--- config.mk ---
export PLATFORM = asap7
export DESIGN_NAME = sevenseg_scan_decoder_flat
export DESIGN_NICKNAME = d
export VERILOG_FILES = /design/src/rtl/sevenseg_scan_decoder_if.sv /design/src/rtl/sevenseg_scan_decoder.sv /design/src/flat_wrapper.sv
export SDC_FILE = /design/constraint.sdc
export NUM_CORES = 1
export LEC_CHECK = 0
export ABC_AREA = 1
export BUFFER_PORTS_ARGS = -buffer_cell BUFx2_ASAP7_75t_R
export CAP_MARGIN = 40
export CORE_AREA = 2 2 11.2 11.4
export CORNER = WC
export DETAILED_ROUTE_END_ITERATION = 7
export DIE_AREA = 0 0 13.2 13.4
export PLACE_DENSITY = 0.76
export RECOVER_POWER = 50
export SLEW_MARGIN = 25
export SYNTH_ARGS = -nofsm -noshare
export SYNTH_HDL_FRONTEND = slang
export SYNTH_SLANG_ARGS = --single-unit
--- constraint.sdc ---
# times in ps, capacitances in fF
create_clock -name clk -period 420 [get_ports clk]
set_clock_uncertainty 10 [all_clocks]
set_input_delay 63 -clock clk [delete_from_list [all_inputs] [get_ports clk]]
set_output_delay 63 -clock clk [all_outputs]
set_load 1 [all_outputs]
--- src/rtl/sevenseg_scan_decoder_if.sv ---
// Multiplexed seven-segment bus as seen by the scan decoder, plus the decoded results.
interface sevenseg_scan_decoder_if;
  logic [3:0] an;
  logic [6:0] seg;
  logic       dp;
  logic [3:0] d3;
  logic [3:0] d2;
  logic [3:0] d1;
  logic [3:0] d0;
  logic [3:0] dp_out;
  logic [3:0] digit_valid;
  logic       frame_valid;
  logic       err_multi;
  logic       err_pattern;

  modport master (
    output an, seg, dp,
    input  d3, d2, d1, d0, dp_out, digit_valid, frame_valid, err_multi, err_pattern
  );

  modport slave (
    input  an, seg, dp,
    output d3, d2, d1, d0, dp_out, digit_valid, frame_valid, err_multi, err_pattern
  );
endinterface

--- src/rtl/sevenseg_scan_decoder.sv ---
// Watches a multiplexed seven-segment bus, waits for each scan slot to settle,
// decodes the lit segments back to a digit value and reports frame completion.
module sevenseg_scan_decoder #(
  parameter bit          SEG_ACTIVE_LOW = 1'b1,
  parameter bit          AN_ACTIVE_LOW  = 1'b1,
  parameter int unsigned STABLE_CYCLES  = 4,
  parameter logic [3:0]  DIGIT_MASK     = 4'b0011
) (
  input logic                    clk,
  input logic                    rst_n,
  sevenseg_scan_decoder_if.slave bus
);
  localparam int unsigned NDIG  = 4;
  localparam int unsigned SEGW  = 7;
  localparam int unsigned SNAPW = NDIG + SEGW + 1;
  localparam int unsigned CNTW  = 8;

  localparam logic [CNTW-1:0]  CNT_HOLD  = CNTW'(STABLE_CYCLES);
  localparam logic [CNTW-1:0]  CNT_LAST  = CNTW'(STABLE_CYCLES - 1);
  localparam logic [SNAPW-1:0] SNAP_IDLE = {{NDIG{AN_ACTIVE_LOW}}, {SEGW{SEG_ACTIVE_LOW}}, SEG_ACTIVE_LOW};

  localparam logic [0:0] SETTLE = 1'b0;
  localparam logic [0:0] HOLD   = 1'b1;

  logic [SNAPW-1:0]          snap_q, snap_d, snap_c;
  logic [CNTW-1:0]           cnt_q, cnt_d;
  logic [0:0]                state_q, state_d;
  logic [NDIG-1:0][3:0]      dig_q, dig_d;
  logic [NDIG-1:0]           dp_q, dp_d;
  logic [NDIG-1:0]           valid_q, valid_d;
  logic [NDIG-1:0]           seen_q, seen_d;
  logic                      frame_q, frame_d;
  logic                      multi_q, multi_d;
  logic                      pattern_q, pattern_d;

  logic [NDIG-1:0]           en_c;
  logic [SEGW-1:0]           lit_c;
  logic                      dp_lit_c;
  logic [2:0]                n_en_c;
  logic [1:0]                idx_c;
  logic                      capture_c;
  logic [3:0]                code_c;
  logic [NDIG-1:0]           seen_new_c;

  // Segment pattern (gfedcba, 1 = lit) back to a digit; blank is F, junk is E.
  function automatic logic [3:0] decode(input logic [SEGW-1:0] lit);
    case (lit)
      7'b0111111: decode = 4'h0;
      7'b0000110: decode = 4'h1;
      7'b1011011: decode = 4'h2;
      7'b1001111: decode = 4'h3;
      7'b1100110: decode = 4'h4;
      7'b1101101: decode = 4'h5;
      7'b1111101: decode = 4'h6;
      7'b0000111: decode = 4'h7;
      7'b1111111: decode = 4'h8;
      7'b1101111: decode = 4'h9;
      7'b0000000: decode = 4'hF;
      default:    decode = 4'hE;
    endcase
  endfunction

  assign snap_c   = {bus.an, bus.seg, bus.dp};
  assign en_c     = AN_ACTIVE_LOW  ? ~bus.an  : bus.an;
  assign lit_c    = SEG_ACTIVE_LOW ? ~bus.seg : bus.seg;
  assign dp_lit_c = SEG_ACTIVE_LOW ? ~bus.dp  : bus.dp;

  always_ff @(posedge clk or negedge rst_n) begin
    if (!rst_n) begin
      snap_q    <= SNAP_IDLE;
      cnt_q     <= CNT_HOLD;
      state_q   <= HOLD;
      dig_q     <= {NDIG{4'hF}};
      dp_q      <= '0;
      valid_q   <= '0;
      seen_q    <= '0;
      frame_q   <= 1'b0;
      multi_q   <= 1'b0;
      pattern_q <= 1'b0;
    end else begin
      snap_q    <= snap_d;
      cnt_q     <= cnt_d;
      state_q   <= state_d;
      dig_q     <= dig_d;
      dp_q      <= dp_d;
      valid_q   <= valid_d;
      seen_q    <= seen_d;
      frame_q   <= frame_d;
      multi_q   <= multi_d;
      pattern_q <= pattern_d;
    end
  end

  always_comb begin
    snap_d     = snap_q;
    cnt_d      = cnt_q;
    state_d    = state_q;
    dig_d      = dig_q;
    dp_d       = dp_q;
    valid_d    = valid_q;
    seen_d     = seen_q;
    frame_d    = 1'b0;
    multi_d    = 1'b0;
    pattern_d  = 1'b0;
    n_en_c     = '0;
    idx_c      = '0;
    capture_c  = 1'b0;
    code_c     = decode(lit_c);
    seen_new_c = seen_q;

    for (int i = 0; i < NDIG; i++) begin
      if (en_c[i]) begin
        n_en_c = n_en_c + 3'(en_c[i]);
        idx_c  = 2'(i);
      end
    end

    // Any bus change restarts settling; capture fires once, on the last settling edge.
    if (snap_c != snap_q) begin
      snap_d  = snap_c;
      cnt_d   = '0;
      state_d = SETTLE;
    end else if (cnt_q != CNT_HOLD) begin
      cnt_d     = cnt_q + 8'd1;
      state_d   = (cnt_q == CNT_LAST) ? HOLD : SETTLE;
      capture_c = (state_q == SETTLE) && (cnt_q == CNT_LAST);
    end

    if (capture_c) begin
      if (n_en_c > 3'd1) begin
        multi_d = 1'b1;
      end else if (n_en_c == 3'd1) begin
        dig_d[idx_c]   = code_c;
        dp_d[idx_c]    = dp_lit_c;
        valid_d[idx_c] = 1'b1;
        pattern_d      = (code_c == 4'hE);
        seen_new_c     = seen_q | (4'b0001 << idx_c);
        // An empty mask can never complete a frame.
        if ((DIGIT_MASK != 4'b0000) && ((seen_new_c & DIGIT_MASK) == DIGIT_MASK)) begin
          frame_d = 1'b1;
          seen_d  = '0;
        end else begin
          seen_d  = seen_new_c;
        end
      end
    end
  end

  assign bus.d0          = dig_q[0];
  assign bus.d1          = dig_q[1];
  assign bus.d2          = dig_q[2];
  assign bus.d3          = dig_q[3];
  assign bus.dp_out      = dp_q;
  assign bus.digit_valid = valid_q;
  assign bus.frame_valid = frame_q;
  assign bus.err_multi   = multi_q;
  assign bus.err_pattern = pattern_q;
endmodule

--- src/flat_wrapper.sv ---
// flat-port wrapper written by rule: the top's interface ports become plain ports
module sevenseg_scan_decoder_flat 
#(
  parameter bit          SEG_ACTIVE_LOW = 1'b1,
  parameter bit          AN_ACTIVE_LOW  = 1'b1,
  parameter int unsigned STABLE_CYCLES  = 4,
  parameter logic [3:0]  DIGIT_MASK     = 4'b0011
)
  (clk, rst_n, bus_an, bus_seg, bus_dp, bus_d3, bus_d2, bus_d1, bus_d0, bus_dp_out, bus_digit_valid, bus_frame_valid, bus_err_multi, bus_err_pattern);
  sevenseg_scan_decoder_if bus_i ();
  input logic clk;
  input logic rst_n;
  input wire logic [$bits(bus_i.an)-1:0] bus_an;
  input wire logic [$bits(bus_i.seg)-1:0] bus_seg;
  input wire logic [$bits(bus_i.dp)-1:0] bus_dp;
  output wire logic [$bits(bus_i.d3)-1:0] bus_d3;
  output wire logic [$bits(bus_i.d2)-1:0] bus_d2;
  output wire logic [$bits(bus_i.d1)-1:0] bus_d1;
  output wire logic [$bits(bus_i.d0)-1:0] bus_d0;
  output wire logic [$bits(bus_i.dp_out)-1:0] bus_dp_out;
  output wire logic [$bits(bus_i.digit_valid)-1:0] bus_digit_valid;
  output wire logic [$bits(bus_i.frame_valid)-1:0] bus_frame_valid;
  output wire logic [$bits(bus_i.err_multi)-1:0] bus_err_multi;
  output wire logic [$bits(bus_i.err_pattern)-1:0] bus_err_pattern;
  assign bus_i.an = bus_an;
  assign bus_i.seg = bus_seg;
  assign bus_i.dp = bus_dp;
  assign bus_d3 = bus_i.d3;
  assign bus_d2 = bus_i.d2;
  assign bus_d1 = bus_i.d1;
  assign bus_d0 = bus_i.d0;
  assign bus_dp_out = bus_i.dp_out;
  assign bus_digit_valid = bus_i.digit_valid;
  assign bus_frame_valid = bus_i.frame_valid;
  assign bus_err_multi = bus_i.err_multi;
  assign bus_err_pattern = bus_i.err_pattern;
  sevenseg_scan_decoder #(.SEG_ACTIVE_LOW(SEG_ACTIVE_LOW), .AN_ACTIVE_LOW(AN_ACTIVE_LOW), .STABLE_CYCLES(STABLE_CYCLES), .DIGIT_MASK(DIGIT_MASK)) u_core (.clk(clk), .rst_n(rst_n), .bus(bus_i));
endmodule
# --- Word level (Yosys, flattened, before mapping) ---
# Cells that the tools add are included.
word_totals:
  reg_bits: 52
  inputBits: 14
  output_inout_bits: 27
  wordCells: 80
op_classes:
  n_addsub: 4
  n_lt_le_gt_ge: 3
  n_eq_ne: 16
  shift: 1
  mux: 31
  bitwise: 7
  reduce_logical: 5
op_table:
  columns: ["op", "n"]
  rows:
  - ["== test 7 bit (second input constant)", 7]
  - ["one-hot mux 4 bit (11 select lines)", 1]
  - ["2-to-1 mux 1 bit", 17]
  - ["bitwise mux 16 bit", 1]
  - ["2-to-1 mux 8 bit", 2]
  - ["== test 7 x 3 -> 1 bit (second input constant)", 2]
  - ["inequality test 12 bit", 1]
  - ["2-to-1 mux 3 bit", 3]
  - ["adder 8 x 1 -> 8 bit (second input constant)", 1]
  - ["demux 4 bit (select 2 bit)", 1]
  - ["== test 8 x 2 -> 1 bit (second input constant)", 1]
  - ["2-to-1 mux 4 bit", 2]
  - ["inequality test 8 x 3 -> 1 bit (second input constant)", 1]
  - ["bitwise OR 4 bit", 2]
  - ["== test 7 x 6 -> 1 bit (second input constant)", 1]
  - ["zero test 7 bit", 1]
  - ["inverter 7 bit", 1]
  - ["adder 3 x 1 -> 3 bit", 2]
  - ["bitwise mux 4 bit", 1]
  - ["== test 4 bit (second input constant)", 1]
  - ["2-to-1 mux 2 bit", 2]
  - ["inverter 4 bit", 1]
  - ["<< shifter 1 x 2 -> 4 bit (first input constant)", 1]
  - ["== test 3 x 1 -> 1 bit (second input constant)", 1]
  - ["10 further kinds", 13]

# --- Longest topological paths before layout ---
# Gate-level depths: netlist (run 1).
depth:
  word_depth: 12
  mapped_depth: 10
  ltp_nobuf: 9

# --- Least setup slack after synthesis (run 1) ---
# OpenSTA, ideal clock, no wires.
synth_path:
  kind: "register -> register"
  from: "reg u_core.cnt_q[0]"
  to: "reg u_core.dig_q, in the netlist u_core.bus.d3[1]"
  setup_time_ps: 38.3
  arrival_ps: 390.3
  slack_ps: -18.7
  path_stages_with_launch: 11
  period_less_slack_ps: 438.7
  cell_sequence: "DFFASRHQNx1 -> NOR2x1 -> AND3x1 -> NAND2x1 -> INVx1 -> NAND2x1 -> NOR3x2 -> NAND2x2 -> BUFx6f -> NAND2x1 -> OAI21x1"
synth_between:
  elab_chain_cells: 5
  elab_cells_between_ends: 6
synth_rtl:
  columns: ["item", "line", "text"]
  rows:
  - ["from (decl)", "sevenseg_scan_decoder.sv:26", "logic [CNTW-1:0] cnt_q, cnt_d;"]
  - ["from (signal assigned)", "sevenseg_scan_decoder.sv:82", "cnt_q <= cnt_d;"]
  - ["== test 8 x 2 -> 1 bit", "sevenseg_scan_decoder.sv:126", "capture_c = (state_q == SETTLE) && (cnt_q == CNT_LAST);"]
  - ["logical AND 1 bit", "sevenseg_scan_decoder.sv:126", null]
  - ["2-to-1 mux 1 bit *", "sevenseg_scan_decoder.sv:123", "end else if (cnt_q != CNT_HOLD) begin"]
  - ["2-to-1 mux 1 bit *", "sevenseg_scan_decoder.sv:119", "if (snap_c != snap_q) begin"]
  - ["AND reduction 3 bit (no source line) *", null, null]
  - ["to (signal assigned)", "sevenseg_scan_decoder.sv:73", "dig_q <= {NDIG{4'hF}};"]
  - ["to (signal assigned)", "sevenseg_scan_decoder.sv:84", "dig_q <= dig_d;"]
  - ["to (decl)", "sevenseg_scan_decoder.sv:28", "logic [NDIG-1:0][3:0] dig_q, dig_d;"]
# Every way passes the cells marked *; elsewhere a longest branch is shown, timed or not.
# A chain may end at the register's enable or synchronous reset.

# --- Worst setup path after layout (run 1) ---
layout_path:
  from: "reg u_core.cnt_q[0]"
  to: "reg u_core.dig_q, in the netlist u_core.bus.d2[0]"
# The elaborated chain is that of the path after synthesis.

==> results.py, run 1 <==
metrics = {
    "outcome": {
        "run_status": "complete, but fails checks",
        "violations": "negative setup slack",
    },
    "setup_path": {
        "crit_chain": "NOR2x1 > AND3x1 > NAND2x1 > INVx2 > NAND2x2 > NOR3x2 > BUFx6f > NAND3x2 > OAI21x1",
        "cp-start-kind": "flip-flop",
        "arrival_ps": 467,
        "cp_slowest_stage_delay_ps": 111,
        "cp_num_buf_inv": 2,
        "end_kind": "flip-flop",
        "slowest_stage": "DFFASRHQNx1",
        "cp.required_ps": 464,
        "worst-path-max-fanout": 6,
        "path_class": "flip-flop to flip-flop",
        "critPathTopFamily": "simple AND/OR/NAND/NOR gates",
    },
    "detailed_routing": {
        "drc_errors": 0,
        "via_per_inst": 5.58,
        "first_iter_violations": 72,
        "wl_per_cell_um": 1.53,
        "drtPass1Iterations": 4,
        "drt-total-wl_um": 777,
        "via_count": 2842,
        "antenna_left": 0,
    },
    "timing": {
        "max_slew_margin": 0.567,
        "max_freq_mhz": 2360,
        "setup_viol_count_final": 11,
        "fin_crit_ps": 423,
        "finalSetupTns_ps": -17.9,
        "finalHoldWorstSlack_ps": 19.4,
        "rsz0062_at_grt": "true",
        "fin_crit_sh": 1.01,
        "report.final.slew_viol_count": 0,
        "hold_violations": 0,
        "fin_ws_ps": -2.91,
        "tightest_slew_ps": 139,
    },
    "power_and_ir_drop": {
        "leakage_uw": 0.603,
        "pwr-share-comb": 0.211,
        "internal_power_uw": 109,
        "cellPowerDensity_nw_per_um2": 2990,
        "p_sw_frac": 0.327,
        "ir_worst_vdd_v": 0.00149,
        "clkPwrFrac": 0.357,
        "p_sw_uw": 53.2,
        "p_seq_frac": 0.432,
    },
    "logic_synthesis": {
        "synth_compound_area_frac": 0.136,
        "synth_xor_xnor_area_share": 0.0641,
        "synthAdderAreaFrac": 0.00305,
        "synth_cell_type_count": 35,
        "syn_area_um2": 43.0,
        "synth-warning-count": 1,
        "yosysSeqAreaShare": 0.441,
        "synth-simple-area-share": 0.249,
        "synth_comb_area_leader": "simple AND/OR/NAND/NOR gates",
        "syn_inst": 299,
        "syn_area_per_cell_um2": 0.144,
        "ys_ff_latch": 50,
    },
    "clock_tree": {
        "htreeDepth": 2,
        "clock_latency_ps": 83,
        "clockBufferDepth": 2,
        "cts.sinks": 50,
        "tritoncts": "done",
        "cts_buffers": 5,
        "clk_pin_slew_worst_paths_ps": 65,
        "clockRootBuffer": "BUFx2",
    },
    "grt": {
        "grt_pass1_wl_mm": 1.31,
        "grt_pass1_vias": 2772,
        "gr-total-overflow": 0,
        "grt_use_total": 0.0555,
        "grt_max_degree": 18,
    },
    "layout": {
        "post_route_cells_drive_above_1_share": 0.356,
        "mostFrequentLayoutCells": "100 x BUFx2, 56 x INVx1, 50 x DFFASRHQNx1, 50 x TIEHIx1, 41 x OAI21x1",
        "mostFrequentLayoutCell": "BUFx2",
        "antenna_cells": 0,
        "final_area_um2": 54.5,
        "area_delta_synth_final_pct": 26.7,
        "fin_nets": 454,
        "n_fill_cell": 485,
    },
    "placed_design": {
        "io_buffers": 40,
        "postPlaceCellArea_um2": 51.2,
        "place_congestion": 0.555,
        "hpwlAfterDp_um": 610,
    },
    "floorplanning": {
        "initial_core_util": 0.513,
        "core_um2": 83.8,
        "die_h_um": 13.4,
        "rows": 34,
        "die_w_um": 13.2,
        "die_area_um2": 177,
        "ios": 41,
    },
    "flow_run": {
        "max-cap-violations": 0,
    },
    "min_path": {
        "hp-class": "primary input to async pin",
    },
}
-- cell families (layout without fill, tap and decap cells) --
group | Yosys count | after routing
simple gates | 101 | 102
buf+inv | 79 | 171
compound gates | 50 | 50
flops | 50 | 50
xor+xnor | 17 | 17
fa+ha+maj | 1 | 1
other cells | 1 | 50
-- area by class of cell --
type / count / area, um2 / share of cell area
tie cells: 50 / 2.19 / 0.0401
inverters: 58 / 2.57 / 0.0471
multi-input cells: 170 / 19.9 / 0.365
well taps: 68 / 1.98 / 0.0364
clock buffers: 8 / 0.816 / 0.0150
flip-flops and latches: 50 / 19.0 / 0.348
repair buffers: 105 / 8.11 / 0.149
-- Yosys cell counts --
master	instances	area, um2
AND2x2	8	0.700
AND2x4	1	0.146
AND3x1	17	1.49
AND4x1	4	0.408
AND4x2	1	0.117
AO21x1	2	0.175
AOI211x1	1	0.175
AOI21x1	5	0.583
BUFx12f	1	0.262
BUFx2	14	1.02
BUFx3	1	0.0875
BUFx4f	2	0.233
BUFx6f	3	0.437
DFFASRHQNx1	50	19.0
INVx1	57	2.49
INVx2	1	0.0583
MAJx2	1	0.131
NAND2x1	30	2.62
NAND2x2	3	0.437
NAND3x1	4	0.642
NAND3x2	4	1.17
NOR2x1	18	1.57
NOR2x2	1	0.146
NOR3x1	2	0.321
NOR3x2	1	0.292
OA211x2	1	0.117
OAI21x1	41	4.78
OR2x2	1	0.0875
OR3x1	5	0.437
OR4x1	1	0.102
TIEHIx1	1	0.0437
XNOR2x1	1	0.175
XNOR2x2	5	0.802
XOR2x1	1	0.175
XOR2x2	10	1.60
-- through the flow --
step	setup WS (ps)	instances	utilization	power, uW
4_1_cts	0.965	504	0.644	164
5_1_grt	-17.2	509	0.650	169
3_3_place_gp	-1.20	473	0.611	104
6_report	-2.91	509	0.650	163
2_1_floorplan	-7.70	348	-	96.1
3_5_place_dp	-7.81	473	0.611	104
-- worst register-to-register path, stage delays in order (launching register included) --
cell and delay, ps:
DFFASRHQNx1 111, NOR2x1 30, AND3x1 46, NAND2x1 23, INVx2 20, NAND2x2 18, NOR3x2 37, BUFx6f 44
NAND3x2 30, OAI21x1 25
-- metal layers --
metal / GRT usage / routed length, um / up-vias
M1: - / - / 1139
M2: 0.116 / 283 / 1539
M3: 0.122 / 413 / 129
M4: 0.0172 / 61 / 35
M5: 0.0119 / 19 / 0
M6: 0 / 0 / 0
M7: 0 / 0 / -
-- sequential cells by signal, summed over array words and instances, names as in the netlist, 2 cells and up --
name,count
u_core.seen_q,2
u_core.bus.d2,4
u_core.bus.d3,4
u_core.bus.dp_out,4
u_core.cnt_q,8
u_core.bus.d0,4
u_core.bus.digit_valid,4
u_core.bus.d1,4
u_core.snap_q,12
-- power groups by stage --
stage / registers (uW) / clock network, uW / logic, uW
after floorplan: 72.6 / 0 / 23.5
after detailed placement: 72.6 / 0 / 31.4
after global placement: 72.6 / 0 / 30.9
after CTS: 70.3 / 59.2 / 34.4
final: 70.3 / 58.1 / 34.4
after global routing: 70.4 / 62.1 / 36.3
-- repair_timing --
action,in CTS,in global routing
endpoints found under the setup margin,9,28
gates cloned,1,0
hold buffers,22,1
hold endpoints to repair,29,1
pin swaps,1,10
resized for setup,2,10
setup buffers,0,4
-- path summary, 6_finish.rpt --
path	startpoint	endpoint	slack (ps)	cells past startpoint
min reg2reg	u_core.bus.digit_valid[1]	u_core.bus.digit_valid[1]	69	1
min	rst_n	u_core.cnt_q[2]	19	3
min in group clk	bus_seg[4]	u_core.snap_q[5]	23	3
max	u_core.cnt_q[0]	u_core.bus.d2[0]	-3	9
max reg2reg	u_core.cnt_q[0]	u_core.bus.d2[0]	-3	9
max in group asynchronous	rst_n	u_core.bus.d2[1]	210	4
Note: power is estimated with default switching activity, not from simulation.
==> run 2, diff against run 1 <==
--- a/config.mk
+++ b/config.mk
@@ -8,11 +8,13 @@
 export ABC_AREA = 1
 export BUFFER_PORTS_ARGS = -buffer_cell BUFx2_ASAP7_75t_R
 export CAP_MARGIN = 40
-export CORE_AREA = 2 2 11.2 11.4
+export CELL_PAD_IN_SITES_DETAIL_PLACEMENT = 0
+export CELL_PAD_IN_SITES_GLOBAL_PLACEMENT = 1
+export CORE_AREA = 2 2 12.1 12.3
 export CORNER = WC
 export DETAILED_ROUTE_END_ITERATION = 7
-export DIE_AREA = 0 0 13.2 13.4
-export PLACE_DENSITY = 0.76
+export DIE_AREA = 0 0 14.1 14.3
+export PLACE_DENSITY_LB_ADDON = 0.1
 export RECOVER_POWER = 50
 export SLEW_MARGIN = 25
 export SYNTH_ARGS = -nofsm -noshare
==> constraint.sdc (replaced) <==
# times in ps, capacitances in fF
create_clock -name clk -period 350 [get_ports clk]
set_clock_uncertainty 10 [all_clocks]
set_input_delay 52.5 -clock clk [delete_from_list [all_inputs] [get_ports clk]]
set_output_delay 52.5 -clock clk [all_outputs]
set_load 1 [all_outputs]
==> run 2 against run 1 <==
  * The run still ends with negative setup slack unresolved
  * Sequential power up 20%
  * Global-route usage down 0.46 points
  * Via count up 4.0%
  * Register-to-register slack worse by 67 ps
  * Combinational power up 26%
  * Maximum frequency up 0.61%
  * Core utilization down 8.2 points
  * Non-clock buffer count up 25
  * Cell area up 4.6%
  * Largest cell class unchanged
==> results.py, run 2 (synthesized netlist as in run 1, its figures left out) <==
metrics = {
    "outcome": {
        "run_status": "complete, but fails checks",
        "violations": "negative setup slack",
    },
    "layout": {
        "largest-register": "u_core.snap_q",
        "largest_reg_flops": 12,
        "finalCoreUtilization": 0.568,
        "mostFrequentLayoutCell": "BUFx2",
        "antenna_cells": 0,
        "largest_registers": "u_core.snap_q x12, u_core.cnt_q x8",
        "mostFrequentLayoutCells": "117 x BUFx2, 54 x INVx1, 50 x DFFASRHQNx1, 50 x TIEHIx1, 41 x OAI21x1",
        "fin_nets": 479,
        "post_route_cells_drive_above_1_share": 0.399,
        "area_delta_synth_final_pct": 32.5,
    },
    "timing": {
        "fin_crit_sh": 1.20,
        "tightest_slew_ps": 156,
        "fin_crit_ps": 420,
        "setup_viol_count_final": 38,
        "hold_violations": 0,
        "max_freq_mhz": 2380,
        "fin_ws_ps": -70.3,
        "finalSetupTns_ps": -2042,
        "report.final.slew_viol_count": 0,
        "rsz0062_at_grt": "true",
        "max_slew_margin": 0.514,
        "finalHoldWorstSlack_ps": 10.9,
    },
    "floorplanning": {
        "ios": 41,
        "rows": 37,
        "die_h_um": 14.3,
        "die_w_um": 14.1,
        "die_area_um2": 202,
        "core_um2": 100,
        "initial_core_util": 0.429,
    },
    "clock_tree": {
        "cts_buffers": 5,
        "cts.sinks": 50,
        "tritoncts": "done",
        "clockRootBuffer": "BUFx2",
        "htreeDepth": 2,
        "clock_latency_ps": 87,
        "clk_pin_slew_worst_paths_ps": 68,
        "clockBufferDepth": 2,
    },
    "setup_path": {
        "cp.required_ps": 397,
        "worst-path-max-fanout": 7,
        "cp_num_buf_inv": 2,
        "end_kind": "flip-flop",
        "crit_path_start": "u_core.cnt_q[0]",
        "rr_worst_depth": 9,
        "cp-start-kind": "flip-flop",
        "arrival_ps": 467,
        "crit_chain": "BUFx3 > NAND2x1 > OR3x1 > NOR2x1 > NOR2x1 > NAND3x2 > BUFx6f > OAI21x1 > OAI21x1",
        "regToRegStartpoint": "u_core.cnt_q[0]",
        "critPathTopFamily": "simple AND/OR/NAND/NOR gates",
        "path_class": "flip-flop to flip-flop",
        "cp_num_cells": 9,
        "slowest_stage": "DFFASRHQNx1",
        "cp_slowest_stage_delay_ps": 106,
    },
    "placed_design": {
        "hpwlAfterDp_um": 625,
        "place_worst_setup_slack_ps": -70.8,
        "io_buffers": 40,
        "place_congestion": 0.535,
    },
    "power_and_ir_drop": {
        "ir_worst_vdd_v": 0.00213,
        "p_sw_uw": 66.2,
        "pwr-share-comb": 0.218,
        "p_sw_frac": 0.331,
        "p_seq_frac": 0.422,
        "cellPowerDensity_nw_per_um2": 3500,
        "internal_power_uw": 133,
        "clkPwrFrac": 0.360,
        "leakage_uw": 0.661,
    },
    "min_path": {
        "whs_path_depth": 3,
        "hp-class": "primary input to flip-flop",
        "min_from": "bus_seg[6]",
    },
    "detailed_routing": {
        "via_count": 2956,
        "drt-total-wl_um": 808,
        "wl_m2_um": 322,
        "first_iter_violations": 62,
        "antenna_left": 0,
        "via_per_inst": 5.47,
        "route.m3.wl_um": 421,
        "wl_per_cell_um": 1.50,
        "drtPass1Iterations": 2,
        "dr_wl_m4_um": 40,
        "drc_errors": 0,
    },
    "grt": {
        "grt_pass1_wl_mm": 1.35,
        "grt_max_degree": 19,
        "grt_use_total": 0.0509,
        "grt_pass1_vias": 2849,
        "gr-total-overflow": 0,
    },
    "flow_run": {
        "max-cap-violations": 0,
    },
}
[run 2: cell type report]
cell class	count	area, um2
timing repair inverter	1	0.102
multi-input combinational	169	19.8
fill	587	43.4
timing repair buffer	130	10.3
sequential	50	19.0
inverter	58	2.64
clock buffer	8	0.816
tie	50	2.19
tap	74	2.16
[run 2: power groups by stage]
stage | combinational (uW) | sequential (uW) | clock [uW]
after floorplan | 28.2 | 87.1 | 0
after global placement | 39.8 | 87.1 | 0
after detailed placement | 39.9 | 87.1 | 0
after CTS | 43.5 | 84.4 | 73.2
after global routing | 46.1 | 84.5 | 76.9
final | 43.4 | 84.3 | 71.9
[run 2: final timing paths]
kind	endpoint	slack, ps
hold / removal	u_core.snap_q[7]	11
hold reg to reg	u_core.bus.digit_valid[1]	69
min in group asynchronous	u_core.cnt_q[1]	31
setup reg to reg	u_core.bus.d0[0]	-70
setup / recovery	u_core.bus.d0[0]	-70
max in group asynchronous	u_core.bus.d3[3]	196
[run 2: metal layers]
layer / vias up / share of wire / track usage
M3: 85 / 0.52 / 0.106
M1: 1187 / - / -
M2: 1653 / 0.40 / 0.109
M6: 0 / 0 / 0
M7: - / 0 / 0
M4: 31 / 0.050 / 0.0170
M5: 0 / 0.028 / 0.0147
[run 2: per-stage QoR]
| stage | cells | power (uW) | area [um2] |
|---|---|---|---|
| finish | 540 | 200 | 57.0 |
| detailed placement | 497 | 127 | 53.1 |
| global placement | 497 | 127 | 53.1 |
| global route | 540 | 207 | 57.0 |
| floorplan | 348 | 115 | 45.4 |
| CTS | 531 | 201 | 56.4 |
[run 2: timing repair]
item	CTS	global route
setup buffers	2	6
setup endpoints to repair	38	38
hold buffers	22	4
endpoints found under the hold margin	28	4
pin swaps	21	14
resized for setup	21	5
gates cloned	2	0
[run 2: worst register-to-register path, delay by kind of cell (launching register included)]
family / cells / stage delay, ps
buf+inv: 2 / 78
flops: 1 / 106
compound gates: 2 / 35
simple gates: 5 / 162
==> run 3, diff against run 2 <==
--- a/config.mk
+++ b/config.mk
@@ -10,10 +10,10 @@
 export CAP_MARGIN = 40
 export CELL_PAD_IN_SITES_DETAIL_PLACEMENT = 0
 export CELL_PAD_IN_SITES_GLOBAL_PLACEMENT = 1
-export CORE_AREA = 2 2 12.1 12.3
+export CORE_AREA = 2 2 14.1 10.7
 export CORNER = WC
 export DETAILED_ROUTE_END_ITERATION = 7
-export DIE_AREA = 0 0 14.1 14.3
+export DIE_AREA = 0 0 16.1 12.7
 export PLACE_DENSITY_LB_ADDON = 0.1
 export RECOVER_POWER = 50
 export SLEW_MARGIN = 25
==> run 3 against run 2 <==
  * The run still ends with negative setup slack unresolved
  * Sequential share of layout area rose by 0.085 points
  * Power about the same
  * Highest routed layer unchanged
  * Cell area decreased by 0.26%
==> results.py, run 3 (synthesized netlist as in run 1, its figures left out) <==
metrics = {
    "floorplanning": {
        "die_h_um": 12.7,
        "die_w_um": 16.1,
        "die_area_um2": 204,
        "core_um2": 101,
        "ios": 41,
        "initial_core_util": 0.427,
        "rows": 31,
    },
    "setup_path": {
        "slowest_stage": "DFFASRHQNx1",
        "cp_num_buf_inv": 2,
        "cp_slowest_stage_delay_ps": 104,
        "crit_chain": "BUFx3 > NAND2x2 > OR3x1 > NOR2x1 > NOR2x1 > NAND3x2 > BUFx6f > OAI21x1 > OAI21x1",
        "path_class": "flip-flop to flip-flop",
        "end_kind": "flip-flop",
        "cp-start-kind": "flip-flop",
        "critPathTopFamily": "simple AND/OR/NAND/NOR gates",
        "cp.required_ps": 395,
        "worst-path-max-fanout": 5,
        "arrival_ps": 463,
    },
    "placed_design": {
        "place_congestion": 0.547,
        "dp.cells": 487,
        "postPlaceCellArea_um2": 53.0,
        "io_buffers": 40,
        "place_worst_setup_slack_ps": -69.3,
        "hpwlAfterDp_um": 648,
    },
    "detailed_routing": {
        "antenna_left": 0,
        "drtPass1Iterations": 2,
        "first_iter_violations": 140,
        "via_per_inst": 5.73,
        "via_count": 2996,
        "drc_errors": 0,
        "drt-total-wl_um": 832,
        "wl_per_cell_um": 1.59,
    },
    "layout": {
        "mostFrequentLayoutCells": "104 x BUFx2, 54 x INVx1, 50 x DFFASRHQNx1, 50 x TIEHIx1, 41 x OAI21x1",
        "ff_latch_area_um2": 19.0,
        "fin_nets": 474,
        "finalNonFillerCells": 523,
        "largest_registers": "u_core.snap_q x12, u_core.cnt_q x8",
        "final_area_um2": 56.8,
        "multi_input_area_um2": 20.1,
        "largest_reg_flops": 12,
        "n_fill_cell": 594,
        "post_route_cells_drive_above_1_share": 0.401,
        "antenna_cells": 0,
        "mostFrequentLayoutCell": "BUFx2",
        "largest-register": "u_core.snap_q",
        "area_delta_synth_final_pct": 32.1,
    },
    "clock_tree": {
        "clock_latency_ps": 85,
        "cts_buffers": 5,
        "clockBufferDepth": 2,
        "clockRootBuffer": "BUFx4",
        "cts.sinks": 50,
        "tritoncts": "done",
        "clk_pin_slew_worst_paths_ps": 42,
        "htreeDepth": 2,
    },
    "grt": {
        "grt_pass1_vias": 2818,
        "grt_max_degree": 21,
        "grt_use_total": 0.0519,
        "gr-total-overflow": 0,
        "grt_pass1_wl_mm": 1.40,
    },
    "power_and_ir_drop": {
        "p_sw_uw": 67.8,
        "cellPowerDensity_nw_per_um2": 3510,
        "p_sw_frac": 0.339,
        "p_seq_frac": 0.423,
        "internal_power_uw": 131,
        "ir_worst_vdd_v": 0.00137,
        "pwr-share-comb": 0.212,
        "clkPwrFrac": 0.365,
        "leakage_uw": 0.674,
    },
    "timing": {
        "tightest_slew_ps": 170,
        "hold_violations": 0,
        "fin_ws_ps": -68.2,
        "max_freq_mhz": 2390,
        "finalSetupTns_ps": -1880,
        "fin_crit_ps": 418,
        "rsz0062_at_grt": "true",
        "max_slew_margin": 0.468,
        "setup_viol_count_final": 38,
        "report.final.slew_viol_count": 0,
        "fin_crit_sh": 1.19,
    },
    "min_path": {
        "hp-class": "primary input to flip-flop",
    },
    "outcome": {
        "violations": "negative setup slack",
        "run_status": "complete, but fails checks",
    },
    "flow_run": {
        "max-cap-violations": 0,
    },
}
-- run 3: cell count changes in the layout (fill, tap and decap cells not counted) --
cell / delta
INVx3: +2
BUFx10: -1
BUFx4: +5
NAND2x2: +4
BUFx3: -3
BUFx6f: +5
NAND2x1: -4
BUFx2: -13
-- run 3: through the flow --
step / hold WS (ps) / total power [uW] / utilization
6_report: 6.99 / 200 / 0.564
5_1_grt: 8.77 / 208 / 0.564
4_1_cts: 4.76 / 203 / 0.562
3_5_place_dp: 56.2 / 127 / 0.526
3_3_place_gp: 56.4 / 127 / 0.526
2_1_floorplan: -0.342 / 115 / -
-- run 3: final timing paths --
kind                       cells past startpoint                        end  slack, ps                 startpoint
setup / recovery                               9           u_core.bus.d0[1]        -68            u_core.cnt_q[1]
hold / removal                                 3       u_core.bus.dp_out[1]          7                     bus_dp
setup reg to reg                               9           u_core.bus.d0[1]        -68            u_core.cnt_q[1]
hold reg to reg                                1  u_core.bus.digit_valid[1]         71  u_core.bus.digit_valid[1]
max in group asynchronous                      4           u_core.bus.d3[0]        182                      rst_n
min in group asynchronous                      4            u_core.cnt_q[5]         41                      rst_n
-- run 3: cell type report --
class                   instances  share of cell area
clock buffers                   6              0.0121
clock inverters                 2             0.00257
inverters                      58              0.0464
multi-input cells             169               0.353
flip-flops and latches         50               0.334
well taps                      62              0.0318
tie cells                      50              0.0385
repair buffers                125               0.180
repair inverters                1             0.00180
-- run 3: worst reg2reg max path, stage by stage (launching register included) --
cell,delay [ps]
DFFASRHQNx1,104
BUFx3,41
NAND2x2,14
OR3x1,49
NOR2x1,26
NOR2x1,31
NAND3x2,39
BUFx6f,41
OAI21x1,19
OAI21x1,15
-- run 3: power groups by stage --
stage | sequential [uW] | combinational (uW) | clock (uW)
2_1_floorplan | 87.1 | 28.2 | 0
5_1_grt | 84.5 | 45.1 | 78.1
6_report | 84.4 | 42.4 | 72.9
4_1_cts | 84.4 | 43.4 | 74.8
3_5_place_dp | 87.1 | 40.1 | 0
3_3_place_gp | 87.1 | 39.9 | 0
-- run 3: repair_timing --
item                       4_1_cts  5_1_grt
pin swaps                       14       14
hold endpoints to repair        27        0
resized for setup               23       13
setup buffers                    5        1
hold buffers                    20        0
setup endpoints to repair       38       38
cloned                           3        0
-- run 3: layer usage --
metal / track usage / wire length [um] / vias up / part of all wire
M7: 0 / 0 / - / 0
M6: 0 / 0 / 0 / 0
M5: 0.00953 / 15 / 0 / 0.018
M4: 0.0184 / 64 / 31 / 0.077
M3: 0.101 / 392 / 124 / 0.47
M2: 0.123 / 359 / 1662 / 0.43
M1: - / - / 1179 / -
